File: config.mk
export PLATFORM = ihp-sg13g2
export DESIGN_NAME = perceptron_out_pack
export DESIGN_NICKNAME = d
export VERILOG_FILES = /design/src/rtl/perceptron_out_pack.sv
export SDC_FILE = /design/constraint.sdc
export NUM_CORES = 1
export LEC_CHECK = 0
export BUFFER_PORTS_ARGS = -buffer_cell sg13g2_buf_2
export CAP_MARGIN = 15
export CORE_ASPECT_RATIO = 1.75
export CORE_MARGIN = 22
export CORE_UTILIZATION = 45
export DETAILED_ROUTE_END_ITERATION = 6
export GPL_ROUTABILITY_DRIVEN = 0
export PLACE_DENSITY = 0.75
export SYNTH_ARGS = -nofsm -noshare
export SYNTH_HDL_FRONTEND = slang
export SYNTH_SLANG_ARGS = --single-unit
export TNS_END_PERCENT = 5
File: constraint.sdc
create_clock -name clk -period 1.7 [get_ports clk]
set_input_delay 0.17 -clock clk [delete_from_list [all_inputs] [get_ports clk]]
set_output_delay 0.17 -clock clk [all_outputs]
set_load 0.01 [all_outputs]
File: src/rtl/perceptron_out_pack.sv
// Packs the 1-bit perceptron decision stream into PACK-bit words, each emitted
// with its valid length and popcount over a val/rdy handshake; flush_i emits a partial word.
module perceptron_out_pack #(
  parameter  int PACK = 8,
  localparam int LW   = $clog2(PACK+1)
) (
  input  logic            clk,
  input  logic            reset,
  input  logic            val_i,
  output logic            rdy_o,
  input  logic            Y_i,
  input  logic            flush_i,
  output logic            val_o,
  input  logic            rdy_i,
  output logic [PACK-1:0] data_o,
  output logic [LW-1:0]   len_o,
  output logic [LW-1:0]   ones_o,
  output logic [15:0]     words_o
);

  logic [PACK-1:0] r_acc;
  logic [LW-1:0]   r_cnt;
  logic [LW-1:0]   r_ones;
  logic            r_flush_pend;
  logic            r_val;
  logic [PACK-1:0] r_data;
  logic [LW-1:0]   r_len;
  logic [LW-1:0]   r_ones_o;
  logic [15:0]     r_words;

  logic            w_full;
  logic            w_rdy;
  logic            w_acc_en;
  logic            w_xfer;
  logic            w_hs;
  logic [PACK-1:0] w_mask;

  assign w_full   = (r_cnt == LW'(PACK));
  assign w_rdy    = !w_full && !r_flush_pend;
  assign w_acc_en = val_i && w_rdy;
  assign w_xfer   = (w_full || (r_flush_pend && r_cnt != '0)) && (!r_val || rdy_i);
  assign w_hs     = r_val && rdy_i;
  // Shift wraps to 0 at cnt == PACK, so the subtraction yields an all-ones mask.
  assign w_mask   = (PACK'(1) << r_cnt) - PACK'(1);

  always_ff @(posedge clk) begin
    if (reset) begin
      r_acc        <= '0;
      r_cnt        <= '0;
      r_ones       <= '0;
      r_flush_pend <= 1'b0;
      r_val        <= 1'b0;
      r_data       <= '0;
      r_len        <= '0;
      r_ones_o     <= '0;
      r_words      <= '0;
    end else begin
      if (w_hs) begin
        r_words <= r_words + 16'd1;
        r_val   <= 1'b0;
      end
      // Transfer and accept are mutually exclusive: rdy_o is low whenever T can fire.
      if (w_xfer) begin
        r_data       <= r_acc & w_mask;
        r_len        <= r_cnt;
        r_ones_o     <= r_ones;
        r_val        <= 1'b1;
        r_acc        <= '0;
        r_cnt        <= '0;
        r_ones       <= '0;
        r_flush_pend <= 1'b0;
      end else begin
        if (w_acc_en) begin
          r_acc  <= r_acc | (PACK'(Y_i) << r_cnt);
          r_cnt  <= r_cnt + LW'(1);
          r_ones <= r_ones + LW'(Y_i);
        end
        if (flush_i && !w_full && (r_cnt != '0 || w_acc_en))
          r_flush_pend <= 1'b1;
      end
    end
  end

  assign rdy_o   = w_rdy;
  assign val_o   = r_val;
  assign data_o  = r_data;
  assign len_o   = r_len;
  assign ones_o  = r_ones_o;
  assign words_o = r_words;

endmodule

; ---- Word-level counts from Yosys, hierarchy flattened
; Cells that the tools add are included.
[op_classes]
addsub = 4
eq_ne = 1
n_shift = 2
muxes = 2
bitwise = 2
reduce_logical = 16
[op_table]
columns = operator, n
row1 = $add A16 B1 Y16 const B, 1
row2 = $and A8 B8 Y8, 1
row3 = $or A8 B8 Y8, 1
row4 = $shl A1 B4 Y8, 1
row5 = $shl A1 B4 Y8 const A, 1
row6 = $sub A8 B2 Y8 const B, 1
row7 = $logic_and A1 B1 Y1, 7
row8 = $add A4 B1 Y4, 1
row9 = $add A4 B1 Y4 const B, 1
row10 = $eq A4 B4 Y1 const B, 1
row11 = $reduce_bool A4 Y1, 1
row12 = $logic_not A1 Y1, 3
row13 = $logic_or A1 B1 Y1, 3
row14 = $mux W1, 2
row15 = $reduce_bool A2 Y1, 1
row16 = $reduce_or A2 Y1, 1
[totals]
reg_bits = 50
inputBits = 6
out_inout_bits = 34
elab_cells = 36

; ---- Longest topological paths before layout
; Gate-level depths: netlist of run 1.
[logic_depth]
depth_word = 6
mapped_depth = 7
depth_no_buf = 5

; ---- Worst setup path after synthesis of run 1
; Ideal clock, no wire load.
[synth_path]
kind = flip-flop to flip-flop
start = register r_words[0], in the netlist words_o[0]
end = register r_words[12], in the netlist words_o[12]
setup_time_ns = 0.122
t_arrival_ns = 0.972
required_time_ns = 1.578
slack_ns = 0.606
stages_incl_launch_ff = 6
n_path_buf = 0
period_less_slack_ns = 1.094
path_cell_list = dfrbpq_1 -> nand4_1 -> nor4_2 -> nand4_1 -> xor2_1 -> nor2_1
[synth_via]
elab_chain_len = 1
[synth_rtl]
columns = item, line
row1 = "start, declared", 29  ; logic [15:0] r_words;
row2 = "start signal, assigned", 59  ; r_words <= r_words + 16'd1;
row3 = $add A16 B1 Y16, 59
; Every way passes these cells.
; A chain may end at the register's enable or synchronous reset.

; ---- Final worst setup path of run 1
[layout_path]
start = register r_cnt[1]
end = register r_len[0], in the netlist len_o[0]
[layout_via]
elab_chain_len = 4
word_cells_on_any_way = 5
cone_classes = 1 x eq/ne / 4 x reduce/logical
[layout_rtl]
columns = item, line
row1 = "start, declared", 22  ; logic [LW-1:0] r_cnt;
row2 = "start signal, assigned", 75  ; r_cnt <= r_cnt + LW'(1);
row3 = $reduce_bool A4 Y1, 41  ; assign w_xfer = (w_full || (r_flush_pend && r_cnt != '0)) && (!r_val || rdy_i);
row4 = $logic_and A1 B1 Y1, 41
row5 = $logic_or A1 B1 Y1 *, 41
row6 = $logic_and A1 B1 Y1 *, 41
row7 = "end signal, assigned", 65  ; r_len <= r_cnt;
row8 = "end, declared", 27  ; logic [LW-1:0] r_len;
; Mark *: on every way between the ends. The rest lies on a longest branch, timed or not.

==> results.sh, run 1 <==
export IMPL_postRouteAntennaNets=0
export IMPL_ys_seq_area_share_pct=58.7
export IMPL_die_w_um=117
export IMPL_grt_pass1_wl_um=10800
export IMPL_worst_pin_slew_ns=0.351
export IMPL_synth_comb_area_leader="simple AND/OR/NAND/NOR gates"
export IMPL_dr_pass1_iters=4
export IMPL_cp_end_kind="flop"
export IMPL_drc=0
export IMPL_cap_viol_max_count=0
export IMPL_yosys_warnings=1
export IMPL_grt_start_max_net_pins=9
export IMPL_worstPathArrival_ns=1.44
export IMPL_power_density_nw_per_um2=437
export IMPL_dp_cells=315
export IMPL_grt_usage_pct=4.94
export IMPL_min_period_over_period_pct=77.6
export IMPL_power_frac_seq_pct=74.6
export IMPL_power_frac_comb_pct=4.1
export IMPL_hold_violations=0
export IMPL_antenna_found_initial=0
export IMPL_ys_ff_latch=50
export IMPL_antennaDiodeCount=0
export IMPL_routed_wl_um=6700
export IMPL_path_max_fanout=8
export IMPL_switching_share_pct=15.1
export IMPL_internal_power_mw=1.84
export IMPL_fin_cells=330
export IMPL_dr_wl_metal3_um=2690
export IMPL_cts_max_path_buffers=2
export IMPL_synth_top_area_share_pct=58.7
export IMPL_rsz0062_at_grt="no"
export IMPL_syn_to_final_growth_pct=18.9
export IMPL_cts_made_buffers=9
export IMPL_cp_required_ns=1.82
export IMPL_cts_resized=0
export IMPL_setup_viol=0
export IMPL_synthCells=230
export IMPL_criticalPathCategory="flop to flop"
export IMPL_grt_overflow=0
export IMPL_cts_tree="done"
export IMPL_fillers=521
export IMPL_ys_flop_type="dfrbpq_1"
export IMPL_fin_tns_setup_ns=0
export IMPL_fin_skew_ns=0.00577
export IMPL_cts_setup_buffers=0
export IMPL_dr_wl_metal4_um=24
export IMPL_status="finished clean"
export IMPL_n_tap_cell=0
export IMPL_fin_total_pwr_mw=2.17
export IMPL_viasPerCell=5.04
export IMPL_port_buffers=39
export IMPL_netlist_area_um2=4170
export IMPL_ir_worst_vdd_mv=2.27
export IMPL_avgSynthCellArea_um2=18.1
export IMPL_leakage_nw=270
export IMPL_min_path_type="primary input to flop"
export IMPL_cts_root_buf="buf_4"
export IMPL_metal2_length_um=3980
export IMPL_clkTransAtPathRegs_ns=0.05
export IMPL_synth_compound_area_share_pct=8.04
export IMPL_cts_sinks=50
export IMPL_synthSimpleGateAreaFrac_pct=18.5
export IMPL_drv_fanout=0
export IMPL_start_util_pct=46.1
export IMPL_synthXorXnorAreaFrac_pct=8.00
export IMPL_core_area_um2=9040
export IMPL_max_slew_margin_rel_pct=86.0
export IMPL_grt_pass1_vias=1787
export IMPL_slew_violations=0
export IMPL_drive_gt1_share_pct=16.1
export IMPL_yosysTopAreaCell="dfrbpq_1"
export IMPL_drt_iter0_markers=76
export IMPL_nets=332
export IMPL_p_switching_mw=0.327
export IMPL_num_vias=1664
export IMPL_die_h_um=171
export IMPL_clock_latency_ns=0.23
export IMPL_yosysUniqueCellTypes=30
export IMPL_clockPowerShare_pct=21.3
export IMPL_final_min_clock_period_ns=1.32
export IMPL_dp_hpwl_um=5360
export IMPL_htree_levels=3
export IMPL_wl_per_cell_um=20.3
export IMPL_num_rows=33
export IMPL_timing_final_ws_setup_ns=0.380
export IMPL_synth_mux_area_fraction_pct=0.479
export IMPL_io_pins=40
export IMPL_ys_top_cells_by_area="dfrbpq_1, nor2_1, xor2_1, inv_1, a21oi_1"
export IMPL_clock_fmax_mhz=758
export IMPL_die_area_um2=20000
export IMPL_place_ws_ns=0.401
export IMPL_cp_start_kind="flop"
export IMPL_postCtsHoldBufs=0
final timing paths:
path              startpoint          to  slack (ns)  depth (start not counted)
setup / recovery    r_cnt[1]    len_o[0]        0.38                          6
hold / removal         reset  words_o[4]        0.11                          2
setup reg to reg    r_cnt[1]    len_o[0]        0.38                          6
hold reg to reg    data_o[1]   data_o[1]        0.29                          2
critical path, cell delays in order, from the launching register on:
cell and delay, ns:
dfrbpq_1 0.25, nor3_2 0.19, mux2_2 0.24, a21oi_2 0.16, buf_1 0.21, a22oi_1 0.11
inv_1 0.04
sequential cells by signal, indices dropped and copies added, names as in the netlist:
register,count
data_o,8
len_o,4
ones_o,4
r_acc,8
r_cnt,4
r_flush_pend,1
r_ones,4
val_o,1
words_o,16
kinds of logic after synthesis:
kind of cell / count (synthesis)
other: 1
xor gates and xnor gates: 23
buffers and inverters: 31
AOI/OAI and AO/OA: 34
and+or+nand+nor: 90
muxes: 1
DFF: 50
Yosys cell counts, drive strengths merged, types with 3 or more instances:
| cell | count |
|---|---|
| a21oi | 13 |
| a22oi | 10 |
| and2 | 3 |
| buf | 11 |
| dfrbpq | 50 |
| inv | 20 |
| nand2 | 15 |
| nand3 | 12 |
| nand4 | 4 |
| nor2 | 37 |
| nor2b | 4 |
| nor3 | 3 |
| nor4 | 4 |
| o21ai | 10 |
| or2 | 3 |
| xnor2 | 7 |
| xor2 | 16 |
power groups by stage:
stage / Combinational, mW / Sequential [mW] / Clock, mW
2_1_floorplan: 0.0742 / 1.64 / 0
3_3_place_gp: 0.0855 / 1.64 / 0
3_5_place_dp: 0.0869 / 1.64 / 0
4_1_cts: 0.0872 / 1.62 / 0.481
5_1_grt: 0.0991 / 1.62 / 0.520
6_report: 0.0880 / 1.62 / 0.462
through the flow:
step	hold WS [ns]	util, %	area (um2)
final	0.111	54.8	4960
after global routing	0.0961	54.8	4960
after CTS	0.106	54.8	4960
after detailed placement	0.276	53.0	4800
after global placement	0.271	53.0	4800
after floorplan	0.260	-	4530
layout make-up:
class                      count  area [um2]  area share, %
tie                           50         363           7.32
clock inverter                 6        32.7          0.659
timing repair buffer          47         412           8.31
clock buffer                   9         131           2.63
sequential                    50        2450           49.4
inverter                      20         109           2.20
multi-input combinational    148        1460           29.5
layout by cell type, fill, tap and decap left out, types with 3 or more instances in the layout:
cell type	n
nand4_1	4
inv_1	26
nand3_1	12
nor2_1	37
xor2_1	16
tiehi	50
nand2_1	14
a22oi_1	10
buf_1	8
or2_1	3
nor2b_1	4
a21oi_1	12
buf_2	39
and2_1	3
dfrbpq_1	50
o21ai_1	10
buf_4	9
xnor2_1	7
nor4_1	3
routing by layer:
layer   vias up  part of all wire (%)  track usage (%)
Metal1      942                     -                -
Metal2      715                    59             13.6
Metal3        7                    40             7.11
Metal4        0                  0.36                0
Metal5        -                     0                0
(Power assumes the default switching activity.)
==> run 2, diff against run 1 <==
ABC_AREA = 1   (was unset)
PLACE_DENSITY = 0.78   (was 0.75)
clock period = 1.2 ns   (was 1.7 ns; I/O delays follow)
==> run 2 against run 1 <==
  * The flow now finishes with violations (negative setup slack)
  * Worst hold slack got worse by 0.036 ns
  * Utilization rose by 4.5 points
  * Clock-buffer cell count did not move
  * Sequential power rose by 41%
  * Worst setup slack got worse by 0.47 ns
  * Final area rose by 7.4%
  * Wire length rose by 18%
  * Synthesized area fell by 1.3%
  * Clock skew fell by 0.0013 ns
  * Critical endpoint is now words_o[15]
  * Highest routed layer unchanged
==> results.sh, run 2 <==
export IMPL_die_area_um2=19800
export IMPL_grt_pass1_vias=2004
export IMPL_status="complete, but fails checks"
export IMPL_start_util_pct=45.8
export IMPL_core_area_um2=8980
export IMPL_fin_cells=397
export IMPL_synth_most_common_cell="inv_1"
export IMPL_largest_reg_flops=16
export IMPL_nets=399
export IMPL_fin_skew_ns=0.00445
export IMPL_drt_iter0_markers=126
export IMPL_cp_start_kind="flop"
export IMPL_port_buffers=39
export IMPL_wl_per_cell_um=19.9
export IMPL_syn_to_final_growth_pct=29.4
export IMPL_ir_worst_vdd_mv=9.59
export IMPL_cts_made_buffers=9
export IMPL_drv_fanout=0
export IMPL_cp_required_ns=1.31
export IMPL_ys_seq_area_share_pct=59.5
export IMPL_min_path_type="primary input to flop"
export IMPL_violations="negative setup slack"
export IMPL_cts_max_path_buffers=2
export IMPL_grt_start_max_net_pins=9
export IMPL_io_pins=40
export IMPL_synth_top_area_share_pct=59.5
export IMPL_ys_flop_type="dfrbpq_1"
export IMPL_num_rows=33
export IMPL_timing_final_ws_setup_ns=-0.0853
export IMPL_num_vias=1959
export IMPL_dp_cells=382
export IMPL_clock_fmax_mhz=778
export IMPL_netlist_area_um2=4120
export IMPL_hold_violations=0
export IMPL_final_min_clock_period_ns=1.29
export IMPL_synthCells=260
export IMPL_fillers=495
export IMPL_die_h_um=171
export IMPL_final_common_cell="inv_1"
export IMPL_setup_viol=3
export IMPL_postRouteAntennaNets=0
export IMPL_cts_root_buf="buf_4"
export IMPL_path_max_fanout=3
export IMPL_drive_gt1_share_pct=20.9
export IMPL_die_w_um=116
export IMPL_routed_wl_um=7910
export IMPL_drc=0
export IMPL_antennaDiodeCount=0
export IMPL_max_slew_margin_rel_pct=92.3
export IMPL_n_tap_cell=0
export IMPL_cp_end_kind="flop"
export IMPL_criticalPathCategory="flop to flop"
export IMPL_dp_hpwl_um=6620
export IMPL_worst_pin_slew_ns=0.192
export IMPL_yosysTopAreaCell="dfrbpq_1"
export IMPL_viasPerCell=4.93
export IMPL_grt_overflow=0
export IMPL_antenna_found_initial=0
export IMPL_min_period_over_period_pct=107
export IMPL_yosys_warnings=1
export IMPL_dr_pass1_iters=4
export IMPL_synth_common_cells="inv_1, dfrbpq_1, nor2_1, nor3_1, nand2_1"
export IMPL_grt_usage_pct=5.93
export IMPL_clkTransAtPathRegs_ns=0.05
export IMPL_avgSynthCellArea_um2=15.8
export IMPL_power_density_nw_per_um2=585
export IMPL_fin_tns_setup_ns=-0.172
export IMPL_htree_levels=3
export IMPL_cap_viol_max_count=0
export IMPL_cts_sinks=50
export IMPL_ys_ff_latch=50
export IMPL_worstPathArrival_ns=1.40
export IMPL_clock_latency_ns=0.23
export IMPL_mostFrequentLayoutCells="inv_1, tiehi, dfrbpq_1, buf_2"
export IMPL_slew_violations=0
export IMPL_rsz0062_at_grt="yes"
export IMPL_cts_tree="done"
export IMPL_yosysUniqueCellTypes=22
export IMPL_leakage_nw=248
export IMPL_ys_top_cells_by_area="dfrbpq_1, inv_1, nor2_1, nor3_1, nand2_1"
export IMPL_grt_pass1_wl_um=12800
-- run 2: cell types whose count changed after synthesis, sizes merged, moves of 2 or more --
cell and delta:
xor2 -15, and2 -2, nor4 -4, buf -6, nand2 +11, xnor2 -7
a22oi -10, nand4 +7, or2 -2, o21ai +6, nor3 +25, inv +32
-- run 2: metal layers --
layer / GRT usage, % / routed length [um] / vias up
Metal1: - / - / 1092
Metal2: 18.1 / 5000 / 836
Metal3: 6.88 / 2610 / 31
Metal4: 0.516 / 300 / 0
Metal5: 0 / 0 / -
-- run 2: cell type report --
| type | count | area [um2] | area share [%] |
|---|---|---|---|
| Sequential cell | 50 | 2450 | 46.0 |
| Multi-Input combinational cell | 152 | 1390 | 26.1 |
| Timing Repair Buffer | 78 | 670 | 12.6 |
| Tie cell | 50 | 363 | 6.81 |
| Inverter | 52 | 290 | 5.45 |
| Clock buffer | 9 | 131 | 2.45 |
| Clock inverter | 6 | 32.7 | 0.613 |
-- run 2: cells by family (layout without fill, tap and decap cells) --
family,count (synthesis),in the layout,share of synthesized area [%]
AO/OA/AOI/OAI,30,30,6.61
other,1,50,0.176
AND/OR/NAND/NOR,121,121,25.5
flip-flops,50,50,59.5
XOR/XNOR,1,1,0.353
buffers and inverters,57,145,7.84
-- run 2: path summary, 6_finish.rpt --
check / slack [ns] / end / depth (start not counted) / from
worst min register to register: 0.30 / r_acc[1] / 2 / r_acc[1]
worst max register to register: -0.09 / words_o[15] / 9 / words_o[1]
worst min-delay path: 0.07 / r_flush_pend / 3 / flush_i
worst max-delay path: -0.09 / words_o[15] / 9 / words_o[1]
-- run 2: worst max-delay path, cell delays in order, from the launching register on --
cell	delay (ns)
dfrbpq_1	0.19
nand2_2	0.06
nor3_2	0.11
nand4_1	0.17
nor3_2	0.11
nand3_1	0.12
nor3_2	0.10
nand3_1	0.14
nand2b_2	0.05
nor2b_2	0.10
-- run 2: repair_timing --
| action | in CTS | in global routing |
|---|---|---|
| pin swaps | 0 | 2 |
| setup endpoints to repair | 22 | 35 |
| hold buffers | 0 | 0 |
| setup buffers | 0 | 0 |
| resized for setup | 8 | 11 |
-- run 2: power breakdown --
group	switching (mW)	total [mW]	internal, mW
clock network	0.361	0.653	0.291
logic	0.117	0.176	0.0597
registers	0.00800	2.29	2.28
total	0.486	3.12	2.63
-- run 2: metrics by stage --
step	cell area (um2)	power, mW	utilization [%]	setup slack [ns]	hold slack [ns]
2_1_floorplan	4470	2.41	-	-0.105	0.234
3_5_place_dp	5100	2.48	56.8	-0.147	0.284
6_report	5330	3.12	59.3	-0.0853	0.0747
4_1_cts	5290	3.13	58.9	-0.0978	0.0675
5_1_grt	5330	3.23	59.3	-0.222	0.0591
3_3_place_gp	5100	2.48	56.8	-0.104	0.277
==> run 3, diff against run 2 <==
CORE_UTILIZATION = 40   (was 45)
CTS_CLUSTER_DIAMETER = 50   (was unset)
PLACE_DENSITY = 0.72   (was 0.78)
==> run 3 against run 2 <==
  * The run still ends with negative setup slack unresolved
  * Critical endpoint unchanged
  * Utilization shrank 6.1 points
  * Clock skew grew 0.0013 ns
  * Flip-flop and latch count is the same
  * Worst hold slack lost 0.034 ns
  * Combinational power is essentially flat
  * Fmax grew 1.9%
  * Global-route usage shrank 0.68 points
  * Die area grew 8.4%
  * Critical path type unchanged
  * Sequential share of layout area shrank 0.32 points
==> results.sh, run 3 (synthesis gave the netlist of run 2 again) <==
export IMPL_status="complete, but fails checks"
export IMPL_violations="negative setup slack"
export IMPL_syn_to_final_growth_pct=30.4
export IMPL_dp_hpwl_um=6390
export IMPL_io_pins=40
export IMPL_hold_violations=0
export IMPL_grt_start_max_net_pins=9
export IMPL_cp_end_kind="flop"
export IMPL_power_frac_seq_pct=72.9
export IMPL_antennaDiodeCount=0
export IMPL_ir_worst_vdd_mv=9.76
export IMPL_path_max_fanout=3
export IMPL_cts_max_path_buffers=2
export IMPL_drive_gt1_share_pct=22.1
export IMPL_final_min_clock_period_ns=1.26
export IMPL_min_period_over_period_pct=105
export IMPL_cap_viol_max_count=0
export IMPL_drc=0
export IMPL_core_area_um2=10100
export IMPL_worstPathArrival_ns=1.37
export IMPL_routed_wl_um=7880
export IMPL_postCtsHoldBufs=0
export IMPL_power_frac_comb_pct=5.7
export IMPL_port_buffers=39
export IMPL_largest_reg_flops=16
export IMPL_clkTransAtPathRegs_ns=0.05
export IMPL_wl_per_cell_um=19.7
export IMPL_clock_latency_ns=0.23
export IMPL_cp_required_ns=1.31
export IMPL_antenna_found_initial=0
export IMPL_num_vias=1952
export IMPL_htree_levels=3
export IMPL_die_w_um=121
export IMPL_grtUsagemetal3_pct=6.28
export IMPL_place_ws_ns=-0.0701
export IMPL_grt_busiest_layer="Metal2"
export IMPL_criticalPathCategory="flop to flop"
export IMPL_cp_start_kind="flop"
export IMPL_cts_tree="done"
export IMPL_internal_power_mw=2.63
export IMPL_cts_sinks=50
export IMPL_clockPowerShare_pct=21.4
export IMPL_fillers=607
export IMPL_power_density_nw_per_um2=585
export IMPL_min_path_type="primary input to flop"
export IMPL_rrSetupSlack_ns=-0.06
export IMPL_grtUsagemetal2_pct=15.7
export IMPL_p_switching_mw=0.506
export IMPL_postRouteAntennaNets=0
export IMPL_num_rows=35
export IMPL_final_common_cell="inv_1"
export IMPL_cts_made_buffers=9
export IMPL_max_slew_margin_rel_pct=93.0
export IMPL_slew_violations=0
export IMPL_grt_overflow=0
export IMPL_die_h_um=178
export IMPL_leakage_nw=314
export IMPL_fin_skew_ns=0.00578
export IMPL_cts_root_buf="buf_4"
export IMPL_dr_pass1_iters=4
export IMPL_drv_fanout=0
export IMPL_worst_pin_slew_ns=0.174
export IMPL_mostFrequentLayoutCells="inv_1, tiehi, dfrbpq_1, buf_2, buf_1"
export IMPL_die_area_um2=21500
export IMPL_start_util_pct=40.8
export IMPL_clock_fmax_mhz=793
export IMPL_switching_share_pct=16.1
export IMPL_drt_iter0_markers=104
export IMPL_timing_final_ws_setup_ns=-0.0616
export IMPL_grt_pass1_vias=1946
export IMPL_viasPerCell=4.89
export IMPL_grt_use_metal4_pct=0.290
export IMPL_n_tap_cell=0
export IMPL_grt_usage_pct=5.25
export IMPL_setup_viol=3
export IMPL_fin_cells=399
export IMPL_dp_cells=383
export IMPL_rsz0062_at_grt="yes"
export IMPL_nets=401
export IMPL_grt_pass1_wl_um=12100
[run 3: power by group through the flow]
| stage | clock network (mW) | logic, mW | registers (mW) |
|---|---|---|---|
| 6_report | 0.672 | 0.179 | 2.29 |
| 5_1_grt | 0.748 | 0.200 | 2.29 |
| 4_1_cts | 0.698 | 0.171 | 2.29 |
| 3_5_place_dp | 0 | 0.165 | 2.32 |
| 3_3_place_gp | 0 | 0.163 | 2.32 |
| 2_1_floorplan | 0 | 0.0890 | 2.32 |
[run 3: critical path: stages, from the launching register on]
cell and delay [ns]:
dfrbpq_2 0.20, nand2_2 0.06, nor3_2 0.12, nand4_1 0.16, nor3_2 0.11, nand3_1 0.12
nor3_2 0.10, nand3_1 0.14, nand2b_2 0.05, nor2b_2 0.10
[run 3: layout make-up]
class                   count  area [um2]  area share, %
flip-flops and latches     50        2450           45.7
multi-input cells         152        1390           25.9
repair buffers             80         700           13.0
tie cells                  50         363           6.76
inverters                  52         296           5.51
clock buffers               9         131           2.43
clock inverters             6        32.7          0.608
[run 3: final timing paths]
check                           startpoint          end  cells after the start
worst max-delay path            words_o[1]  words_o[15]                      9
worst min-delay path                 reset    data_o[4]                      2
worst max register to register  words_o[1]  words_o[15]                      9
worst min register to register    r_acc[0]     r_acc[0]                      2
[run 3: metal layers]
metal	wire length, um	part of all wire (%)
Metal3	2730	35
Metal5	0	0
Metal4	304	3.9
Metal2	4850	62
[run 3: what timing repair did]
action                     CTS  global route
setup endpoints to repair   28            33
pin swaps                    3             0
gates resized for setup     10            14
setup buffers                0             1
[run 3: metrics by stage]
step | util, % | hold slack [ns] | area, um2 | power [mW] | setup TNS (ns)
floorplan | - | 0.234 | 4470 | 2.41 | -0.228
global placement | 50.7 | 0.281 | 5120 | 2.48 | -0.599
detailed placement | 50.7 | 0.285 | 5120 | 2.49 | -0.789
CTS | 52.7 | 0.0352 | 5320 | 3.15 | -0.171
global route | 53.2 | 0.0329 | 5370 | 3.24 | -1.38
finish | 53.2 | 0.0409 | 5370 | 3.14 | -0.101
